--- config.mk ---
export PLATFORM = ihp-sg13g2
export DESIGN_NAME = q_env_step
export DESIGN_NICKNAME = d
export VERILOG_FILES = /design/src/rtl/q_env_step.sv
export SDC_FILE = /design/constraint.sdc
export NUM_CORES = 1
export LEC_CHECK = 0
export BUFFER_PORTS_ARGS = -buffer_cell sg13g2_buf_2
export CORE_MARGIN = 20
export CORE_UTILIZATION = 60
export DETAILED_ROUTE_END_ITERATION = 7
export GPL_TIMING_DRIVEN = 0
export PLACE_DENSITY = 0.83
export SYNTH_ARGS = -nofsm -noshare
export SYNTH_HDL_FRONTEND = slang
export SYNTH_SLANG_ARGS = --single-unit
--- constraint.sdc ---
create_clock -name clk -period 4.15 [get_ports clk]
set_input_delay 1.245 -clock clk [delete_from_list [all_inputs] [get_ports clk]]
set_output_delay 1.245 -clock clk [all_outputs]
set_load 0.05 [all_outputs]
--- src/rtl/q_env_step.sv ---
// q_env_step: maze step engine resolving one (state, action) move against grid edges and a blocked-cell table.
module q_env_step #(
  parameter int ROWS   = 6,
  parameter int COLS   = 6,
  parameter int SW     = 6,
  parameter int NBLK   = 16,
  parameter int RW     = 16,
  parameter int R_GOAL = 100,
  parameter int R_STEP = -1,
  parameter int R_WALL = -10,
  parameter int CW     = 16
) (
  input  logic                    clk,
  input  logic                    rst,
  input  logic                    req_valid,
  output logic                    req_ready,
  input  logic [SW-1:0]           state_i,
  input  logic [1:0]              action_i,
  input  logic [SW-1:0]           target_state,
  input  logic [SW-1:0]           start_state,
  input  logic                    blk_we,
  input  logic [$clog2(NBLK)-1:0] blk_idx,
  input  logic [SW-1:0]           blk_state,
  output logic                    rsp_valid,
  input  logic                    rsp_ready,
  output logic [SW-1:0]           next_state,
  output logic [RW-1:0]           reward,
  output logic                    hit_goal,
  output logic                    hit_wall,
  output logic                    err,
  output logic [CW-1:0]           step_cnt,
  output logic [CW-1:0]           episode_cnt
);
  localparam int IW = $clog2(NBLK);
  localparam logic [SW-1:0] COLS_W   = SW'(COLS);
  localparam logic [SW-1:0] NCELL    = SW'(ROWS * COLS);
  localparam logic [SW-1:0] ROW_LAST = SW'(ROWS - 1);
  localparam logic [SW-1:0] COL_LAST = SW'(COLS - 1);
  localparam logic [IW-1:0] LAST     = IW'(NBLK - 1);
  localparam logic [RW-1:0] R_GOAL_W = RW'(R_GOAL);
  localparam logic [RW-1:0] R_STEP_W = RW'(R_STEP);
  localparam logic [RW-1:0] R_WALL_W = RW'(R_WALL);

  typedef enum logic [1:0] {IDLE, CALC, SCAN, RESP} st_t;
  st_t st_q, st_d;
  logic [SW-1:0] s_q, s_d, tgt_q, tgt_d, start_q, start_d, cand_q, cand_d, next_q, next_d;
  logic [1:0]    act_q, act_d;
  logic [IW-1:0] idx_q, idx_d;
  logic          match_q, match_d, goal_q, goal_d, wall_q, wall_d, err_q, err_d, spawn_q, spawn_d;
  logic [RW-1:0] rew_q, rew_d;
  logic [CW-1:0] step_q, step_d, ep_q, ep_d;
  logic [SW-1:0] blk_q [NBLK];
  logic [SW-1:0] blk_d [NBLK];
  logic [SW-1:0] sm1, row, col, cand;
  logic          bad, edge_v, hit;

  assign sm1    = s_q - SW'(1);
  assign row    = sm1 / COLS_W;
  assign col    = sm1 % COLS_W;
  assign bad    = s_q == '0 || s_q > NCELL;
  assign edge_v = act_q == 2'd0 ? row == ROW_LAST :
                  act_q == 2'd1 ? col == COL_LAST :
                  act_q == 2'd2 ? row == '0 : col == '0;
  assign cand   = act_q == 2'd0 ? s_q + COLS_W :
                  act_q == 2'd1 ? s_q + SW'(1) :
                  act_q == 2'd2 ? s_q - COLS_W : s_q - SW'(1);
  // Empty slots hold 0, which must never be treated as a blocked cell.
  assign hit    = blk_q[idx_q] != '0 && blk_q[idx_q] == cand_q;

  assign req_ready   = st_q == IDLE && !rst;
  assign rsp_valid   = st_q == RESP;
  assign next_state  = next_q;
  assign reward      = rew_q;
  assign hit_goal    = goal_q;
  assign hit_wall    = wall_q;
  assign err         = err_q;
  assign step_cnt    = step_q;
  assign episode_cnt = ep_q;

  always_comb begin
    st_d = st_q;
    s_d = s_q;
    act_d = act_q;
    tgt_d = tgt_q;
    start_d = start_q;
    cand_d = cand_q;
    idx_d = idx_q;
    match_d = match_q;
    next_d = next_q;
    rew_d = rew_q;
    goal_d = goal_q;
    wall_d = wall_q;
    err_d = err_q;
    spawn_d = spawn_q;
    step_d = step_q;
    ep_d = ep_q;
    blk_d = blk_q;
    case (st_q)
      IDLE: begin
        if (blk_we) blk_d[blk_idx] = blk_state;
        if (req_valid) begin
          s_d = state_i;
          act_d = action_i;
          tgt_d = target_state;
          start_d = start_state;
          st_d = CALC;
        end
      end
      CALC: begin
        {goal_d, wall_d, err_d, spawn_d} = '0;
        idx_d = '0;
        match_d = 1'b0;
        next_d = s_q;
        rew_d = R_WALL_W;
        if (bad) begin
          err_d = 1'b1;
          st_d = RESP;
        end else if (s_q == tgt_q) begin
          next_d = start_q;
          rew_d = '0;
          spawn_d = 1'b1;
          st_d = RESP;
        end else if (edge_v) begin
          wall_d = 1'b1;
          st_d = RESP;
        end else begin
          cand_d = cand;
          st_d = SCAN;
        end
      end
      SCAN: begin
        match_d = match_q | hit;
        idx_d = idx_q + IW'(1);
        if (idx_q == LAST) begin
          st_d = RESP;
          wall_d = match_d;
          goal_d = !match_d && cand_q == tgt_q;
          next_d = match_d ? s_q : cand_q;
          rew_d = match_d ? R_WALL_W : cand_q == tgt_q ? R_GOAL_W : R_STEP_W;
        end
      end
      default: begin
        if (rsp_ready) begin
          st_d = IDLE;
          step_d = spawn_q ? '0 : step_q + {{(CW-1){1'b0}}, ~&step_q};
          ep_d = ep_q + {{(CW-1){1'b0}}, spawn_q};
        end
      end
    endcase
  end

  always_ff @(posedge clk) begin
    if (rst) begin
      st_q <= IDLE;
      s_q <= '0;
      act_q <= '0;
      tgt_q <= '0;
      start_q <= '0;
      cand_q <= '0;
      idx_q <= '0;
      match_q <= 1'b0;
      next_q <= '0;
      rew_q <= '0;
      goal_q <= 1'b0;
      wall_q <= 1'b0;
      err_q <= 1'b0;
      spawn_q <= 1'b0;
      step_q <= '0;
      ep_q <= '0;
      for (int i = 0; i < NBLK; i++) blk_q[i] <= '0;
    end else begin
      st_q <= st_d;
      s_q <= s_d;
      act_q <= act_d;
      tgt_q <= tgt_d;
      start_q <= start_d;
      cand_q <= cand_d;
      idx_q <= idx_d;
      match_q <= match_d;
      next_q <= next_d;
      rew_q <= rew_d;
      goal_q <= goal_d;
      wall_q <= wall_d;
      err_q <= err_d;
      spawn_q <= spawn_d;
      step_q <= step_d;
      ep_q <= ep_d;
      blk_q <= blk_d;
    end
  end
endmodule

==> results.cfg, run 1 <==
[placed_design]
placedCellCount = 1430
dp_slack_ns = 0.554
place_area_um2 = 20600
gp_congestion = 0.513
dp_hpwl_mm = 31.7
io_buffers = 84

[sta]
fin_crit_ns = 3.60
post-route-period-util_pct = 86.8
maxSlewViolCount = 0
relSlewSlack_pct = 81.0
setup_viol = 0
hold_slack_ns = 0.294
hold_viol_final = 0
skew_ns = 0.00895
fmax_mhz = 278
drv_fanout = 1
worst_slack_ns = 0.549
worst_slew_pin_slew_ns = 0.476
rsz0062_at_grt = false
finalSetupTns_ns = 0

[synthesis]
syn_inst = 1098
yosysTopAreaCell = dfrbpq_1
ys_ff_latch = 174
mappedNetlistArea_um2 = 18000
avgSynthCellArea_um2 = 16.4
synth_top_area_share_pct = 47.3
synth_warnings = 1
synth_area_leaders = dfrbpq_1 47%, mux2_1 6.5%, a21oi_1 6.1%
post_synth_num_cell_types = 37
seq_area_frac_synth_pct = 47.3

[worst_setup_path]
timing.critical_path.mode_cell = buf_1
cp-end-kind = output pin
crit_type = input port to output pin
crit_fanout = 8
startpoint_type = input port
crit_path_top_delay_cell = buf_1
crit_chain = buf_1, buf_1, buf_1, buf_1, buf_1, nor3_1, buf_2
cp_top_family = buffers and inverters
critPathArrivalTime_ns = 2.36
path_buf_inv = 6
required_ns = 2.90
max_stage_delay_ns = 0.26

[finish]
layout.nets = 1516
syn_to_final_growth_pct = 23.0
final_util_pct = 75.4
final_cells = 1493
mostFrequentLayoutCells = 174 x dfrbpq_1, 174 x tiehi, 170 x buf_1
seq_area_um2 = 8520
fin_area_um2 = 22200
drive_gt1_share_pct = 11.4
multiInputGateArea_um2 = 8390
antennaDiodeCount = 0
fill_cells = 1280

[clocking]
path_clk_slew_ns = 0.03
cts_made_buffers = 49
post_cts_resize_count = 0
postCtsHoldBufs = 0
cts_tree = done
clock_latency_ns = 0.37
post-cts-setup-buffers = 0
clk_path_buf_depth = 3
htreeDepth = 5
clock_sinks = 174
cts_root_buf = buf_8

[min_path]
hold_class = flip-flop to flip-flop

[detailed_routing]
avgViaCountPerCell = 6.06
vias = 9043
ant_nets = 0
drt_pass1_iterations = 5
routed_wl_mm = 41.2
drt_iter0_drc = 700
post-route-drc-count = 0
wl_metal2_mm = 21.8
route.metal3.wl_mm = 16.9
routedWlPerCell_um = 27.6
wl_metal4_mm = 2.31

[power_and_ir_drop]
p_per_area_nw_per_um2 = 207
power.leakage_nw = 585
intPower_mw = 3.68
seq_power_share_pct = 51.1
p_switching_mw = 0.911
swShare_pct = 19.8
power_mw = 4.59
p_comb_share_pct = 11.3
vdd_ir_drop_max_mv = 4.10
p_clk_share_pct = 37.6

[global_route]
antenna_found_initial = 0
grt_pass1_vias = 8913
overflow = 0
grt_max_degree = 17
grt_pass1_wl_mm = 62.9
grt_use_total_pct = 12.1

[die]
core_area_um2 = 29400
taps = 0
row_count = 45
start_util_pct = 61.3
dieHeight_um = 213
ios = 94
design.die.area_um2 = 45500
die_w_um = 213

[run]
cap_viol_max_count = 0

[status]
status = finished, violations left
violations = max-fanout violations
## registers in the layout (all words and copies together) (netlist names), 2 cells and up
signal and cells:
tgt_q 6, blk_q 96, start_q 6, st_q 2, idx_q 4, cand_q 6, s_q 6, reward 3
episode_cnt 16, step_cnt 16, act_q 2, next_state 6
## final timing paths
check,startpoint,to,slack [ns],cells after the start
hold reg to reg,next_state[4]$_SDFFE_PP0P_,next_state[4]$_SDFFE_PP0P_,0.29,2
setup reg to reg,idx_q[0]$_SDFFE_PP0P_,next_state[0]$_SDFFE_PP0P_,1.19,16
setup / recovery,rst,req_ready,0.55,7
hold / removal,next_state[4]$_SDFFE_PP0P_,next_state[4]$_SDFFE_PP0P_,0.29,2
## layer usage
metal | track usage (%) | share of wire, % | vias up
Metal1 | - | - | 4494
Metal2 | 32.0 | 53 | 4123
Metal3 | 17.6 | 41 | 404
Metal4 | 0.294 | 5.6 | 22
Metal5 | 0 | 0.35 | -
## power groups by stage
stage               Sequential [mW]  Clock, mW  Combinational (mW)
floorplan                      2.38          0               0.341
global placement               2.37          0               0.467
detailed placement             2.37          0               0.505
CTS                            2.35       1.73               0.508
global route                   2.35       1.80               0.557
finish                         2.35       1.73               0.518
## synth_stat cells, drive strengths merged
master and number:
dfrbpq 174, nand2 152, buf 123, a21oi 122
o21ai 90, nor2 88, mux2 65, nand2b 44
nor2b 30, xnor2 28, xor2 24, mux4 21
nand3 19, nor3 18, inv 17, a22oi 12
and2 12, nand4 10, nor4 10, a21o 8
a221oi 6, nand3b 5, or4 5, and3 4
and4 4, or2 4, or3 2, tiehi 1
## worst min-delay path: stages (launching register included)
cell and delay [ns]:
dfrbpq_1 0.18, nand2_1 0.04, o21ai_1 0.04
## cell type report
cell class | instances | area share [%]
plain buffers | 123 | 4.60
clock buffers | 49 | 6.78
clock inverters | 14 | 0.344
inverters | 17 | 0.425
multi-input cells | 783 | 37.8
flip-flops and latches | 174 | 38.4
tie cells | 174 | 5.70
repair buffers | 159 | 5.89
## logic make-up after synthesis
| logic type | count (synthesis) | synth area share [%] |
|---|---|---|
| multiplexers | 86 | 11.0 |
| XOR/XNOR | 52 | 4.19 |
| flip-flops | 174 | 47.3 |
| AND/OR/NAND/NOR | 407 | 18.9 |
| other | 1 | 0.0403 |
| buffers and inverters | 140 | 6.18 |
| AO/OA/AOI/OAI | 238 | 12.4 |
No activity file was read; power rests on OpenSTA's default activity.
==> inputs of run 2 (changes only) <==
--- a/config.mk
+++ b/config.mk
@@ -6,10 +6,12 @@
 export NUM_CORES = 1
 export LEC_CHECK = 0
 export BUFFER_PORTS_ARGS = -buffer_cell sg13g2_buf_2
+export CORE_ASPECT_RATIO = 0.6
 export CORE_MARGIN = 20
 export CORE_UTILIZATION = 60
 export DETAILED_ROUTE_END_ITERATION = 7
 export GPL_TIMING_DRIVEN = 0
+export HOLD_SLACK_MARGIN = 0.15
 export PLACE_DENSITY = 0.83
 export SYNTH_ARGS = -nofsm -noshare
 export SYNTH_HDL_FRONTEND = slang
==> run 2 against run 1 <==
Against the previous run:
- the flow still finishes with violations (max-fanout violations)
- global-route usage rose by 0.67 points
- clock skew is 0.0032 ns lower
- sequential share of layout area did not move
- critical path type unchanged
==> results.cfg, run 2 (same netlist as run 1, synthesis figures left out) <==
[die]
ios = 94
dieHeight_um = 174
row_count = 34
die_w_um = 264
core_area_um2 = 28700
taps = 0
design.die.area_um2 = 46000
start_util_pct = 62.9

[run]
cap_viol_max_count = 0

[status]
violations = max-fanout violations
status = finished, violations left

[clocking]
postCtsHoldBufs = 0
cts_tree = done
clk_path_buf_depth = 3
clock_sinks = 174
cts_root_buf = buf_8
clock_latency_ns = 0.37
cts_made_buffers = 49
post-cts-setup-buffers = 0
post_cts_resize_count = 0
path_clk_slew_ns = 0.03
htreeDepth = 5

[min_path]
hp-start = reward[14]$_SDFFE_PP0P_
hold_class = flip-flop to flip-flop

[finish]
antennaDiodeCount = 0
fill_cells = 1252
mostFrequentLayoutCells = 174 x dfrbpq_1, 174 x tiehi, 170 x buf_1
syn_to_final_growth_pct = 23.0
top_register = blk_q
drive_gt1_share_pct = 11.4
largest_reg_flops = 96
final_util_pct = 77.3
layout.nets = 1516

[placed_design]
io_buffers = 84
dp_hpwl_mm = 34.8
gp_congestion = 0.516

[global_route]
use_metal2_pct = 28.0
grt_pass1_wl_mm = 67.2
busiest_layer = Metal2
use_metal3_pct = 22.9
grt_pass1_vias = 9109
grt_max_degree = 17
grtUsagemetal4_pct = 0.555
antenna_found_initial = 0
overflow = 0
grt_use_total_pct = 12.7

[detailed_routing]
post-route-drc-count = 0
drt_pass1_iterations = 8
routed_wl_mm = 44.6
vias = 9080
routedWlPerCell_um = 29.9
avgViaCountPerCell = 6.08
drt_iter0_drc = 548
ant_nets = 0

[worst_setup_path]
startpoint_type = input port
startpoint = rst
critPathArrivalTime_ns = 2.47
reg2reg_from = idx_q[0]$_SDFFE_PP0P_
crit_type = input port to output pin
required_ns = 2.90
cp-end-kind = output pin
crit_fanout = 8

[sta]
worst_slew_pin_slew_ns = 0.521
rsz0062_at_grt = false
skew_ns = 0.00580
relSlewSlack_pct = 79.2
setup_viol = 0
finalSetupTns_ns = 0
hold_viol_final = 0
maxSlewViolCount = 0
fin_crit_ns = 3.72
post-route-period-util_pct = 89.5
fmax_mhz = 269
drv_fanout = 1

[power_and_ir_drop]
p_comb_share_pct = 11.6
p_clk_share_pct = 37.4
seq_power_share_pct = 50.9
power.leakage_nw = 535
p_per_area_nw_per_um2 = 208
p_switching_mw = 0.929
swShare_pct = 20.2
vdd_ir_drop_max_mv = 2.45
intPower_mw = 3.68
-- run 2: cell counts in the layout (fill, tap and decap cells not counted) --
Identical to the previous run, type by type.
-- run 2: worst paths after layout --
| check | end | slack (ns) | cells past startpoint |
|---|---|---|---|
| worst max-delay path | req_ready | 0.43 | 7 |
| worst min-delay path | reward[14]$_SDFFE_PP0P_ | 0.29 | 2 |
| worst max register to register | next_state[0]$_SDFFE_PP0P_ | 1.08 | 16 |
| worst min register to register | reward[14]$_SDFFE_PP0P_ | 0.29 | 2 |
-- run 2: routing by layer --
metal / up-vias / routed length, um
Metal3: 445 / 22000
Metal4: 22 / 2570
Metal2: 4122 / 19900
Metal1: 4491 / -
Metal5: - / 164
-- run 2: critical path, stage by stage --
cell    delay (ns)
buf_1         0.15
buf_1         0.25
buf_1         0.20
buf_1         0.16
buf_1         0.20
nor3_1        0.10
buf_2         0.15
-- run 2: power groups by stage --
stage	Combinational, mW	Sequential [mW]	Clock, mW
after CTS	0.519	2.35	1.72
after detailed placement	0.514	2.37	0
final	0.536	2.35	1.73
after global routing	0.571	2.35	1.81
after floorplan	0.341	2.38	0
after global placement	0.469	2.37	0
-- run 2: area by class of cell --
type | count | area (um^2) | area share [%]
inverters | 17 | 94.3 | 0.425
clock inverters | 14 | 76.2 | 0.344
clock buffers | 49 | 1500 | 6.78
repair buffers | 159 | 1310 | 5.89
tie cells | 174 | 1260 | 5.70
plain buffers | 123 | 1020 | 4.60
multi-input cells | 783 | 8390 | 37.8
flip-flops and latches | 174 | 8520 | 38.4
-- run 2: stage by stage --
stage	total power, mW	setup slack [ns]	cells	hold WS (ns)	area (um^2)
2_1_floorplan	2.72	0.750	1271	0.278	19300
3_3_place_gp	2.84	0.622	1355	0.285	20000
3_5_place_dp	2.88	0.452	1430	0.289	20600
4_1_cts	4.59	0.440	1493	0.297	22200
5_1_grt	4.73	0.363	1493	0.316	22200
6_report	4.61	0.434	1493	0.294	22200
==> inputs of run 3 (changes only) <==
--- a/config.mk
+++ b/config.mk
@@ -7,7 +7,6 @@
 export LEC_CHECK = 0
 export BUFFER_PORTS_ARGS = -buffer_cell sg13g2_buf_2
 export CORE_ASPECT_RATIO = 0.6
-export CORE_MARGIN = 20
 export CORE_UTILIZATION = 60
 export DETAILED_ROUTE_END_ITERATION = 7
 export GPL_TIMING_DRIVEN = 0
==> run 3 against run 2 <==
Against the previous run:
- the flow still finishes with violations (max-fanout violations)
- non-clock buffer count unchanged
- critical path type unchanged
- die area decreased by 4.7%
- critical path depth increased by 1
- clock skew increased by 0.0031 ns
- clock-buffer cell count unchanged
==> results.cfg, run 3 (same netlist as run 1, synthesis figures left out) <==
[clocking]
postCtsHoldBufs = 0
clock_sinks = 174
path_clk_slew_ns = 0.03
clock_latency_ns = 0.37
htreeDepth = 5
post_cts_resize_count = 0
cts_tree = done
cts_root_buf = buf_8
clk_path_buf_depth = 3
cts_made_buffers = 49
post-cts-setup-buffers = 0

[placed_design]
dp_slack_ns = 0.335
io_buffers = 84
dp_hpwl_mm = 34.3
gp_congestion = 0.499
place_area_um2 = 20600

[status]
status = finished, violations left
violations = max-fanout violations

[finish]
seq_area_um2 = 8520
largest_reg_flops = 96
multiInputGateArea_um2 = 8390
fin_area_um2 = 22200
antennaDiodeCount = 0
drive_gt1_share_pct = 11.4
layout.nets = 1516
syn_to_final_growth_pct = 23.0
top_register = blk_q
fill_cells = 1270
mostFrequentLayoutCells = 174 x dfrbpq_1, 174 x tiehi, 170 x buf_1

[worst_setup_path]
crit_chain = buf_1, buf_1, buf_1, buf_1, buf_1, buf_1, nor3_1, buf_2
required_ns = 2.90
cp-end-kind = output pin
path_buf_inv = 7
crit_type = input port to output pin
critPathArrivalTime_ns = 2.62
startpoint_type = input port
cp_top_family = buffers and inverters
crit_fanout = 8
max_stage_delay_ns = 0.22
crit_path_top_delay_cell = nor3_1
timing.critical_path.mode_cell = buf_1

[detailed_routing]
wl_metal2_mm = 20.3
post-route-drc-count = 0
wl_metal4_mm = 2.69
avgViaCountPerCell = 6.14
routed_wl_mm = 44.8
routedWlPerCell_um = 30.0
top_layer_used = Metal5
drt_pass1_iterations = 5
drt_iter0_drc = 686
ant_nets = 0
route.metal3.wl_mm = 21.3
vias = 9160

[sta]
hold_viol_final = 0
finalSetupTns_ns = 0
relSlewSlack_pct = 81.8
maxSlewViolCount = 0
fin_crit_ns = 3.86
setup_viol = 0
fmax_mhz = 259
rsz0062_at_grt = false
worst_slew_pin_slew_ns = 0.456
drv_fanout = 1
hold_slack_ns = 0.289
worst_slack_ns = 0.289
post-route-period-util_pct = 93.0
skew_ns = 0.00892

[min_path]
hold_class = flip-flop to flip-flop

[power_and_ir_drop]
power.leakage_nw = 597
vdd_ir_drop_max_mv = 4.51
p_per_area_nw_per_um2 = 208
power_mw = 4.62

[die]
dieHeight_um = 169
die_w_um = 259
row_count = 35
ios = 94
design.die.area_um2 = 43800
start_util_pct = 61.1
taps = 0
core_area_um2 = 29500

[global_route]
grt_pass1_vias = 9395
overflow = 0
grt_max_degree = 17
grt_use_total_pct = 13.6
grt_pass1_wl_mm = 68.6
antenna_found_initial = 0

[run]
cap_viol_max_count = 0
[run 3: cell counts in the layout (fill, tap and decap cells not counted)]
Identical to the previous run, type by type.
[run 3: final timing paths]
kind / start / endpoint / slack (ns) / depth (start not counted)
worst max register to register: idx_q[0]$_SDFFE_PP0P_ / hit_goal$_SDFFE_PP0P_ / 1.22 / 16
worst min register to register: reward[14]$_SDFFE_PP0P_ / reward[14]$_SDFFE_PP0P_ / 0.29 / 2
worst max-delay path: rst / req_ready / 0.29 / 8
worst min-delay path: reward[14]$_SDFFE_PP0P_ / reward[14]$_SDFFE_PP0P_ / 0.29 / 2
[run 3: where the power goes]
part / switching, mW / internal (mW)
Sequential: 0.0177 / 2.33
Combinational: 0.338 / 0.197
Clock: 0.583 / 1.15
[run 3: final cells by class]
class	instances	area share (%)
inverter	17	0.425
timing repair buffer	159	5.89
clock inverter	14	0.344
buffer	123	4.60
clock buffer	49	6.78
tie	174	5.70
sequential	174	38.4
multi-input combinational	783	37.8
[run 3: metrics by stage]
stage	instances	util, %
global route	1493	75.1
global placement	1355	67.9
floorplan	1271	-
detailed placement	1430	69.7
CTS	1493	75.1
finish	1493	75.1
[run 3: tightest hold or removal path, cell delays in order (launching register included)]
cell	delay (ns)
dfrbpq_1	0.17
nand2_1	0.04
o21ai_1	0.04
[run 3: layer usage]
metal	GRT usage [%]	up-vias
Metal1	-	4481
Metal2	29.9	4146
Metal3	23.8	490
Metal4	0.784	43
Metal5	0.303	-
